[config.mk]
export PLATFORM = asap7
export DESIGN_NAME = serial_frame_rx_ctrl
export DESIGN_NICKNAME = d
export VERILOG_FILES = /design/src/rtl/rx_pkg.sv /design/src/rtl/shift_reg_en.sv /design/src/rtl/serial_frame_rx_ctrl.sv
export SDC_FILE = /design/constraint.sdc
export NUM_CORES = 1
export LEC_CHECK = 0
export BUFFER_PORTS_ARGS = -buffer_cell BUFx3_ASAP7_75t_R
export CORE_MARGIN = 1.2
export CORE_UTILIZATION = 51
export CORNER = TC
export DETAILED_ROUTE_END_ITERATION = 10
export PLACE_DENSITY = 0.76
export SLEW_MARGIN = 30
export SYNTH_ARGS = -nofsm -noshare
export SYNTH_HDL_FRONTEND = slang
export SYNTH_SLANG_ARGS = --single-unit
export TNS_END_PERCENT = 30
[constraint.sdc]
# times in ps, capacitances in fF
create_clock -name clk -period 190 [get_ports clk]
set_input_delay 28.5 -clock clk [delete_from_list [all_inputs] [get_ports clk]]
set_output_delay 28.5 -clock clk [all_outputs]
set_load 2 [all_outputs]
[src/rtl/rx_pkg.sv]
// Shared types, constants and helpers for the serial frame receiver.
package rx_pkg;

    // Receiver sequencing states, 2-bit encoded.
    typedef enum logic [1:0] {
        IDLE = 2'd0,
        DATA = 2'd1,
        STOP = 2'd2
    } state_t;

    localparam int DEFAULT_DATA_W = 8;

    // Ceiling log2, used to size the data-bit counter.
    function automatic int clog2(input int value);
        int result;
        int remaining;
        result    = 0;
        remaining = value - 1;
        while (remaining > 0) begin
            result    = result + 1;
            remaining = remaining >> 1;
        end
        return result;
    endfunction

endpackage : rx_pkg

[src/rtl/shift_reg_en.sv]
// Enabled right shift register: new bits enter at the MSB, so the first bit
// shifted in ends up in the LSB after DATA_W shifts.
import rx_pkg::*;

module shift_reg_en #(
    parameter int DATA_W = DEFAULT_DATA_W
) (
    input  logic              clk,
    input  logic              rs,
    input  logic              en,
    input  logic              sin,
    output logic [DATA_W-1:0] Po
);

    generate
        if (DATA_W == 1) begin : g_single
            // Single-bit register: a shift is just a load.
            always_ff @(posedge clk or negedge rs) begin
                if (!rs) begin
                    Po <= '0;
                end else if (en) begin
                    Po <= sin;
                end
            end
        end else begin : g_multi
            // Shift one position towards the LSB whenever enabled.
            // NOTE: non-blocking assignment so every flop samples pre-edge values.
            always_ff @(posedge clk or negedge rs) begin
                if (!rs) begin
                    Po <= '0;
                end else if (en) begin
                    Po <= {sin, Po[DATA_W-1:1]};
                end
            end
        end
    endgenerate

endmodule : shift_reg_en

[src/rtl/serial_frame_rx_ctrl.sv]
// Serial frame receiver controller: start bit detect, DATA_W data shifts,
// stop bit check, and a one-deep valid/ready holding register.
import rx_pkg::*;

module serial_frame_rx_ctrl #(
    parameter int DATA_W = DEFAULT_DATA_W
) (
    input  logic              clk,
    input  logic              rs,
    input  logic              sin,
    input  logic              out_ready,
    output logic [DATA_W-1:0] out_data,
    output logic              out_valid,
    output logic              busy,
    output logic              frame_err,
    output logic              overrun
);

    // A 1-bit frame still needs a 1-bit counter.
    localparam int CNT_W = (clog2(DATA_W) < 1) ? 1 : clog2(DATA_W);
    localparam logic [CNT_W-1:0] LAST_BIT = CNT_W'(DATA_W - 1);

    state_t            state;
    state_t            next_state;
    logic [CNT_W-1:0]  bit_cnt;
    logic [DATA_W-1:0] sr;
    logic              shift_en;
    logic              cnt_clear;
    logic              load_word;
    logic              err_set;
    logic              ovr_set;
    logic              slot_free;

    shift_reg_en #(
        .DATA_W (DATA_W)
    ) u_shift (
        .clk (clk),
        .rs  (rs),
        .en  (shift_en),
        .sin (sin),
        .Po  (sr)
    );

    assign busy      = (state != IDLE);
    // The holding register can take a word if empty or being drained now.
    assign slot_free = !out_valid || out_ready;

    // State register.
    always_ff @(posedge clk or negedge rs) begin
        if (!rs) begin
            state <= IDLE;
        end else begin
            state <= next_state;
        end
    end

    // Next-state decode plus the per-cycle control strobes.
    always_comb begin
        // NOTE: every output gets a default first, so no path infers a latch.
        next_state = state;
        shift_en   = 1'b0;
        cnt_clear  = 1'b0;
        load_word  = 1'b0;
        err_set    = 1'b0;
        ovr_set    = 1'b0;
        unique case (state)
            IDLE: begin
                if (!sin) begin
                    next_state = DATA;
                    cnt_clear  = 1'b1;
                end
            end
            DATA: begin
                shift_en = 1'b1;
                if (bit_cnt == LAST_BIT) begin
                    next_state = STOP;
                end
            end
            STOP: begin
                next_state = IDLE;
                if (sin) begin
                    load_word = slot_free;
                    ovr_set   = !slot_free;
                end else begin
                    err_set = 1'b1;
                end
            end
            default: begin
                next_state = IDLE;
            end
        endcase
    end

    // Data-bit counter: cleared on the start bit, advanced once per data bit.
    always_ff @(posedge clk or negedge rs) begin
        if (!rs) begin
            bit_cnt <= '0;
        end else if (cnt_clear) begin
            bit_cnt <= '0;
        end else if (shift_en) begin
            bit_cnt <= bit_cnt + 1'b1;
        end
    end

    // Holding register and handshake: a load wins over a same-cycle drain.
    always_ff @(posedge clk or negedge rs) begin
        if (!rs) begin
            out_data  <= '0;
            out_valid <= 1'b0;
        end else if (load_word) begin
            out_data  <= sr;
            out_valid <= 1'b1;
        end else if (out_valid && out_ready) begin
            out_valid <= 1'b0;
        end
    end

    // Registered one-cycle status pulses; decoded from exclusive stop cases.
    always_ff @(posedge clk or negedge rs) begin
        if (!rs) begin
            frame_err <= 1'b0;
            overrun   <= 1'b0;
        end else begin
            frame_err <= err_set;
            overrun   <= ovr_set;
        end
    end

endmodule : serial_frame_rx_ctrl

==> results.json, run 1 <==
{
  "hp-class": "input pin to flip-flop",
  "synth.distinct_cells": 19,
  "mostFrequentLayoutCells": "DFFASRHQNx1, TIEHIx1, BUFx3",
  "postPlaceCellArea_um2": 19.4,
  "syn_area_um2": 16.0,
  "power_frac_comb": 0.466,
  "grt_overflow": 0,
  "viasPerCell": 5.25,
  "r2r_slack_ps": -15,
  "cp.required_ps": 223,
  "htree_levels": 1,
  "die_height_um": 8,
  "grtUsageTotal": 0.0525,
  "startpoint": "state[1]",
  "grt_max_degree": 25,
  "leakage_uw": 0.0169,
  "cts_num_sinks": 24,
  "final_antenna_net_count": 0,
  "coreArea_um2": 29.7,
  "dp.cells": 181,
  "worst_r2r_path_depth": 5,
  "fin_area_um2": 21.2,
  "drc": 0,
  "place.gp.congestion": 0.474,
  "end_kind": "flip-flop",
  "die_area_um2": 64.0,
  "max_freq_mhz": 4880,
  "fin_ws_ps": -14.8,
  "start_kind": "flip-flop",
  "sw_frac_of_total": 0.372,
  "drt-total-wl_um": 252,
  "io_pins": 16,
  "drt-initial-drc-count": 23,
  "finalNonFillerCells": 194,
  "drtPass1Iterations": 3,
  "path_class": "flip-flop to flip-flop",
  "vdd_ir_drop_max_v": 0.0153,
  "max-clock-path-buffers": 2,
  "ys_seq_area_frac": 0.569,
  "syn_inst": 102,
  "p_int_uw": 380,
  "crit_end": "out_data[4]",
  "rsz0062_at_grt": "true",
  "switchingPower_uw": 225,
  "r2r-start": "state[1]",
  "antenna_cells": 0,
  "die_w_um": 8,
  "drive_above_1_share": 0.338,
  "seqPwrFrac": 0.438,
  "failed_checks": "setup timing",
  "ctsRootBufferMaster": "BUFx2",
  "clkPwrFrac": 0.096,
  "slew_headroom": 0.685,
  "p_per_area_nw_per_um2": 28500,
  "yosysWarnings": 1,
  "start_util": 0.538,
  "area_growth_pct": 32.7,
  "slew_violations": 0,
  "setup_viol": 12,
  "dpl.hpwl_um": 181,
  "finalHoldViolations": 0,
  "wire_per_inst_um": 1.30,
  "nets": 160,
  "worstReg2RegEnd": "out_data[4]",
  "worst_pin_slew_ps": 101,
  "cts.clk_slew.worst_paths_ps": 37,
  "port_buffers": 15,
  "period_share": 1.08,
  "synth_area_per_cell_um2": 0.157,
  "worstPathArrival_ps": 238,
  "power_uw": 606,
  "ys_ff_latch": 24,
  "crit_path_max_fanout": 8,
  "numCtsBuffers": 3,
  "status": "finished, violations left",
  "min_period_ps": 205,
  "clock_skew_ps": 4.09,
  "vias": 1018,
  "maxCapViolations": 0,
  "cts_tree": "built",
  "rows": 20,
  "first_global_vias": 990,
  "grt_pass1_wl_um": 448,
  "clock_latency_ps": 48
}
==> through the flow <==
stage	util	hold slack (ps)	setup TNS [ps]	setup slack [ps]
after CTS	0.705	11.5	-137	-16.5
after global placement	0.653	37.6	-1.66	-1.65
after global routing	0.714	10.0	-235	-20.4
after detailed placement	0.653	37.5	-14.6	-2.64
final	0.714	12.9	-129	-14.8
after floorplan	-	7.34	-98.5	-12.3
==> timing repair <==
item / in CTS / in global routing
hold buffers: 3 / 0
endpoints found under the hold margin: 27 / 0
setup buffers: 5 / 1
endpoints found under the setup margin: 9 / 21
pin swaps: 4 / 6
cloned: 1 / 0
resized for setup: 15 / 4
==> worst min path at each step <==
stage              start          end  slack [ps]  cells past startpoint
2_1_floorplan         rs   bit_cnt[0]           7                      0
3_3_place_gp          rs  out_data[3]          38                      1
3_5_place_dp          rs  out_data[3]          38                      1
4_1_cts        out_ready    out_valid          11                      4
5_1_grt        out_ready    out_valid          10                      4
6_report       out_ready    out_valid          13                      4
==> sequential cells by signal (all words and copies together) (netlist names) <==
| register | cells |
|---|---|
| out_data | 8 |
| frame_err | 1 |
| state | 2 |
| u_shift.Po | 8 |
| overrun | 1 |
| bit_cnt | 3 |
| out_valid | 1 |
==> cell families (layout without fill, tap and decap cells) <==
family / Yosys count / after routing / synth area share
compound gates: 24 / 24 / 0.160
buf+inv: 22 / 51 / 0.0921
simple gates: 31 / 31 / 0.177
other cells: 1 / 24 / 0.00273
flops: 24 / 24 / 0.569
==> metal layers <==
layer  track usage  routed length (um)
M7               0                   0
M6               0                   0
M5          0.0210                  10
M4          0.0143                  18
M3           0.107                 132
M2           0.114                  90
==> worst max-delay path: stages, from the launching register on <==
cell         delay (ps)
DFFASRHQNx1          71
BUFx3                26
INVx3                 9
AND4x2               38
BUFx6f               22
OA21x2               22
==> power groups by stage <==
stage / Combinational, uW / Clock (uW) / Sequential, uW
floorplan: 193 / 0 / 262
global placement: 242 / 0 / 270
detailed placement: 245 / 0 / 271
CTS: 277 / 58.9 / 266
global route: 299 / 62.8 / 270
finish: 282 / 58.1 / 265
==> cell usage after synthesis (all sizes together) <==
cell | number | area share
AND2 | 2 | 0.011
OR3 | 3 | 0.016
AND4 | 1 | 0.0064
OAI21 | 4 | 0.029
BUF | 5 | 0.044
AO21 | 4 | 0.022
TIEHI | 1 | 0.0027
AOI21 | 7 | 0.051
NAND2 | 12 | 0.066
DFFASRHQN | 24 | 0.57
OR4 | 1 | 0.0064
NOR2 | 3 | 0.016
INV | 17 | 0.048
AND3 | 8 | 0.044
OA21 | 9 | 0.057
OR2 | 1 | 0.011
==> cell type report <==
class                      instances  area (um^2)
multi-input combinational         55         5.63
timing repair buffer              31         3.25
fill                             144         8.51
inverter                          17        0.816
tap                               40         1.17
sequential                        24         9.10
clock buffer                       3        0.219
tie                               24         1.05
Power figures use the tool's default switching activity.
==> run 2: changes to the inputs <==
- CORE_UTILIZATION: 51 -> 56
- PLACE_DENSITY: 0.76 -> default
- PLACE_DENSITY_LB_ADDON: default -> 0.15
- clock period: 190 -> 265 ps (I/O delays scaled with it)
==> run 2 against run 1 <==
  * The flow now finishes without violations
  * Sequential power is 26% lower
  * Global-route usage hardly changed
  * Non-clock buffer count down 13
  * Cell area is 8.8% lower
  * Worst hold slack got worse by 8.7 ps
  * Clock power shrank 6.2%
  * Routed wire length fell by 10%
  * First-iteration DRC count shrank 83%
  * Setup slack better by 43 ps
  * Sequential share of layout area is 4.1 points higher
  * Critical path depth is 2 lower
  * Critical endpoint is now busy
==> results.json, run 2 (synthesis gave the netlist of run 1 again) <==
{
  "coreArea_um2": 27.1,
  "grt_pass1_wl_um": 397,
  "drt-total-wl_um": 226,
  "place.gp.congestion": 0.469,
  "cp.required_ps": 225,
  "die_w_um": 7.74,
  "setup_viol": 0,
  "r2r_slack_ps": 47,
  "rows": 19,
  "start_kind": "flip-flop",
  "clock_skew_ps": 4.60,
  "drc": 0,
  "hp-class": "input pin to asynchronous set/reset pin",
  "end_kind": "output pin",
  "rsz0062_at_grt": "false",
  "worst_pin_slew_ps": 87.5,
  "top_regs": "out_data: 8 flops, u_shift.Po: 8 flops, bit_cnt: 3 flops",
  "path_class": "flip-flop to output pin",
  "min_period_ps": 237,
  "crit_path_max_fanout": 13,
  "die_area_um2": 60.0,
  "finalHoldViolations": 0,
  "status": "complete, no violations",
  "mostFrequentLayoutCells": "DFFASRHQNx1, TIEHIx1, BUFx3",
  "numCtsBuffers": 3,
  "antenna_cells": 0,
  "setup_tns_ps": 0,
  "p_per_area_nw_per_um2": 21200,
  "wire_per_inst_um": 1.26,
  "cts_num_sinks": 24,
  "final_antenna_net_count": 0,
  "final_util": 0.713,
  "cts_tree": "built",
  "grt_max_degree": 25,
  "fillerInstances": 146,
  "vdd_ir_drop_max_v": 0.0108,
  "grt_overflow": 0,
  "ctsRootBufferMaster": "BUFx2",
  "worstReg2RegEnd": "out_data[3]",
  "maxCapViolations": 0,
  "drtPass1Iterations": 2,
  "first_global_vias": 899,
  "area_growth_pct": 21.1,
  "r2r-start": "state[0]",
  "worstPathArrival_ps": 197,
  "drt-initial-drc-count": 4,
  "postCtsSetupRepairBufs": 0,
  "htree_levels": 1,
  "multi_input_area_um2": 5.38,
  "viasPerCell": 5.33,
  "start_util": 0.589,
  "max_freq_mhz": 4230,
  "cts.clk_slew.worst_paths_ps": 38,
  "io_pins": 16,
  "worst_r2r_path_depth": 3,
  "nets": 147,
  "period_share": 0.892,
  "clock_latency_ps": 48,
  "register_area_um2": 9.10,
  "port_buffers": 15,
  "leakage_uw": 0.0130,
  "dpl.hpwl_um": 175,
  "slew_headroom": 0.726,
  "grtUsageTotal": 0.0525,
  "max-clock-path-buffers": 2,
  "vias": 959,
  "drive_above_1_share": 0.254,
  "die_height_um": 7.74,
  "hold_slack_ps": 4.14,
  "slew_violations": 0
}
-- run 2: power breakdown --
part	switching, uW	leakage (uW)	internal (uW)	total, uW
logic	81.2	0.00857	79.8	161
clock network	30.2	0.000443	24.4	54.5
registers	40.5	0.00400	155	195
-- run 2: cell type report --
type,count,area share
clock buffer,4,0.0203
inverter,17,0.0399
multi-input combinational,55,0.278
sequential,24,0.470
tap,38,0.0572
tie,24,0.0542
timing repair buffer,18,0.0806
-- run 2: repair_timing --
item	CTS	global route
endpoints found under the hold margin	24	0
hold buffers	1	0
resized for setup	0	0
endpoints found under the setup margin	0	0
-- run 2: worst max-delay path, cell delays in order, from the launching register on --
cell         delay [ps]
DFFASRHQNx1          71
BUFx3                36
NAND2x1              18
BUFx3                22
-- run 2: worst max-delay path by stage --
stage	slack, ps	to	start	depth (start not counted)
detailed placement	55	out_data[1]	state[0]	3
global route	19	busy	state[1]	3
floorplan	62	out_data[5]	out_valid	6
finish	28	busy	state[1]	3
global placement	59	out_data[1]	state[0]	3
CTS	27	busy	state[1]	3
-- run 2: per-layer routing --
layer  vias to the layer above  track usage  wire length (um)
M1                         377            -                 -
M2                         533        0.112                87
M3                          38        0.103               113
M4                          11       0.0175                16
M5                           0       0.0259                 9
M6                           0            0                 0
M7                           -            0                 0
-- run 2: through the flow --
stage               cells  setup slack (ps)  power (uW)  area, um^2
floorplan             125              62.3         326        17.0
global placement      175              58.9         356        18.9
detailed placement    175              54.7         361        18.9
CTS                   180              27.4         413        19.4
global route          180              19.1         428        19.4
finish                180              28.5         411        19.4
==> run 3: changes to the inputs <==
- ABC_AREA: default -> 1
- GPL_ROUTABILITY_DRIVEN: default -> 0
==> run 3 against run 2 <==
  * Setup slack lost 19 ps
  * Maximum frequency shrank 7.5%
  * First-iteration DRC count grew to 11 times the previous value
  * Worst hold slack lost 1.6 ps
  * Combinational power grew 34%
  * Clock skew shrank 0.78 ps
  * Count of clock-buffer cells in the layout is the same
  * Routed wire length grew 6.2%
  * Via count grew 7.7%
  * Largest cell class unchanged
  * Largest power group is now combinational logic
==> results.json, run 3 <==
{
  "vias": 1033,
  "setup_viol": 0,
  "status": "complete, no violations",
  "grt_use_m4": 0.0136,
  "first_global_vias": 980,
  "wl_m4_um": 19,
  "synth.distinct_cells": 21,
  "htree_levels": 1,
  "power_frac_comb": 0.464,
  "cts_tree": "built",
  "finalNonFillerCells": 196,
  "end_kind": "output pin",
  "vdd_ir_drop_max_v": 0.0110,
  "synthFlopType": "DFFASRHQNx1",
  "grtUsageTotal": 0.0487,
  "maxCapViolations": 0,
  "r2r-start": "state[0]",
  "switchingPower_uw": 188,
  "die_area_um2": 64.8,
  "hold_buffers": 2,
  "drtPass1Iterations": 2,
  "cts.clk_slew.worst_paths_ps": 40,
  "ys_ff_latch": 24,
  "synth_area_per_cell_um2": 0.156,
  "nets": 161,
  "critical_path_buf_inv_count": 1,
  "crit_path_max_fanout": 5,
  "postPlaceCellArea_um2": 20.6,
  "cp.required_ps": 225,
  "cts_num_sinks": 24,
  "synthMostInstantiatedCell": "DFFASRHQNx1",
  "hp-class": "input pin to asynchronous set/reset pin",
  "worst_r2r_path_depth": 3,
  "slew_violations": 0,
  "antenna_cells": 0,
  "io_pins": 16,
  "seqPwrFrac": 0.415,
  "numCtsBuffers": 3,
  "clkPwrFrac": 0.121,
  "startpoint": "state[0]",
  "syn_area_um2": 17.9,
  "r2r_slack_ps": 33,
  "max_freq_mhz": 3910,
  "area_growth_pct": 18.1,
  "synth_area_leaders": "DFFASRHQNx1, NOR2x1, NOR3x1",
  "drc": 0,
  "synth_common_cells": "DFFASRHQNx1, INVx1, NOR2x1",
  "grt_use_m2": 0.108,
  "route.m3.wl_um": 114,
  "ctsRootBufferMaster": "BUFx2",
  "path_cells": "NAND2x1 > BUFx3",
  "coreArea_um2": 30.0,
  "setup_tns_ps": 0,
  "finalHoldViolations": 0,
  "slowest_stage": "DFFASRHQNx1",
  "ys_seq_area_frac": 0.509,
  "sw_frac_of_total": 0.404,
  "rsz0062_at_grt": "false",
  "dpl.hpwl_um": 185,
  "mostFrequentLayoutCells": "DFFASRHQNx1, TIEHIx1, INVx1",
  "worstReg2RegEnd": "out_data[3]",
  "cp_num_cells": 2,
  "port_buffers": 15,
  "top_regs": "out_data: 8 flops, u_shift.Po: 8 flops, bit_cnt: 3 flops",
  "synth_largest_area_cell": "DFFASRHQNx1",
  "p_int_uw": 277,
  "period_share": 0.965,
  "yosysWarnings": 1,
  "max-clock-path-buffers": 2,
  "worst_pin_slew_ps": 102,
  "dp.cells": 190,
  "p_per_area_nw_per_um2": 22000,
  "drt-initial-drc-count": 43,
  "die_height_um": 8.05,
  "die_w_um": 8.05,
  "drive_above_1_share": 0.192,
  "clock_latency_ps": 49,
  "path_class": "flip-flop to output pin",
  "start_kind": "flip-flop",
  "grt_pass1_wl_um": 423,
  "wl_m2_um": 96,
  "grt_overflow": 0,
  "synthArstFlopShare": 1.00,
  "cts_resized": 0,
  "m3_usage": 0.0957,
  "wire_per_inst_um": 1.22,
  "worstPathArrival_ps": 216,
  "max_stage_delay_ps": 106,
  "final_util": 0.703,
  "grt_busiest_layer": "M2",
  "synth.top_cell.area_share": 0.509,
  "postCtsSetupRepairBufs": 0,
  "grt_max_degree": 25,
  "final_antenna_net_count": 0,
  "min_period_ps": 256,
  "viasPerCell": 5.27,
  "drt-total-wl_um": 240,
  "syn_inst": 115,
  "leakage_uw": 0.0123,
  "fin_area_um2": 21.1,
  "start_util": 0.596,
  "rows": 20,
  "path_delay_family": "flip-flops",
  "slew_headroom": 0.680,
  "clock_skew_ps": 3.82
}
run 3: power by group through the flow:
| stage | clock [uW] | sequential (uW) | combinational (uW) |
|---|---|---|---|
| 2_1_floorplan | 0 | 187 | 203 |
| 3_3_place_gp | 0 | 195 | 214 |
| 3_5_place_dp | 0 | 197 | 216 |
| 4_1_cts | 56.6 | 193 | 218 |
| 5_1_grt | 59.4 | 195 | 229 |
| 6_report | 56.2 | 193 | 216 |
run 3: cell type report:
type / count / area, um^2
multi-input cells: 62 / 6.74
repair buffers: 17 / 1.46
inverters: 25 / 1.22
well taps: 40 / 1.17
tie cells: 24 / 1.05
flip-flops and latches: 24 / 9.10
clock buffers: 4 / 0.394
fillers: 158 / 8.91
run 3: kinds of logic (layout without fill, tap and decap cells):
kind of cell | Yosys count | in the layout | share of synthesized area
AO/OA/AOI/OAI | 21 | 21 | 0.121
buffers and inverters | 28 | 46 | 0.112
flip-flops | 24 | 24 | 0.509
other | 1 | 24 | 0.00244
AND/OR/NAND/NOR | 41 | 41 | 0.256
run 3: how the worst max path moves through the flow:
stage,endpoint,slack (ps)
2_1_floorplan,bit_cnt[0],68
3_3_place_gp,out_data[3],41
3_5_place_dp,bit_cnt[2],38
4_1_cts,busy,10
5_1_grt,busy,3
6_report,busy,9
run 3: metal layers:
metal  vias to the layer above  part of all wire
M4                          11             0.079
M5                           0             0.038
M1                         407                 -
M2                         564              0.40
M7                           -                 0
M6                           0                 0
M3                          51              0.48
run 3: per-stage QoR:
step / hold slack [ps] / worst slack [ps] / power, uW
after floorplan: 18.6 / 68.4 / 390
after global placement: 49.3 / 41.0 / 409
after detailed placement: 49.2 / 38.0 / 413
after CTS: 3.87 / 9.52 / 468
after global routing: 1.90 / 2.86 / 484
final: 2.52 / 9.39 / 465
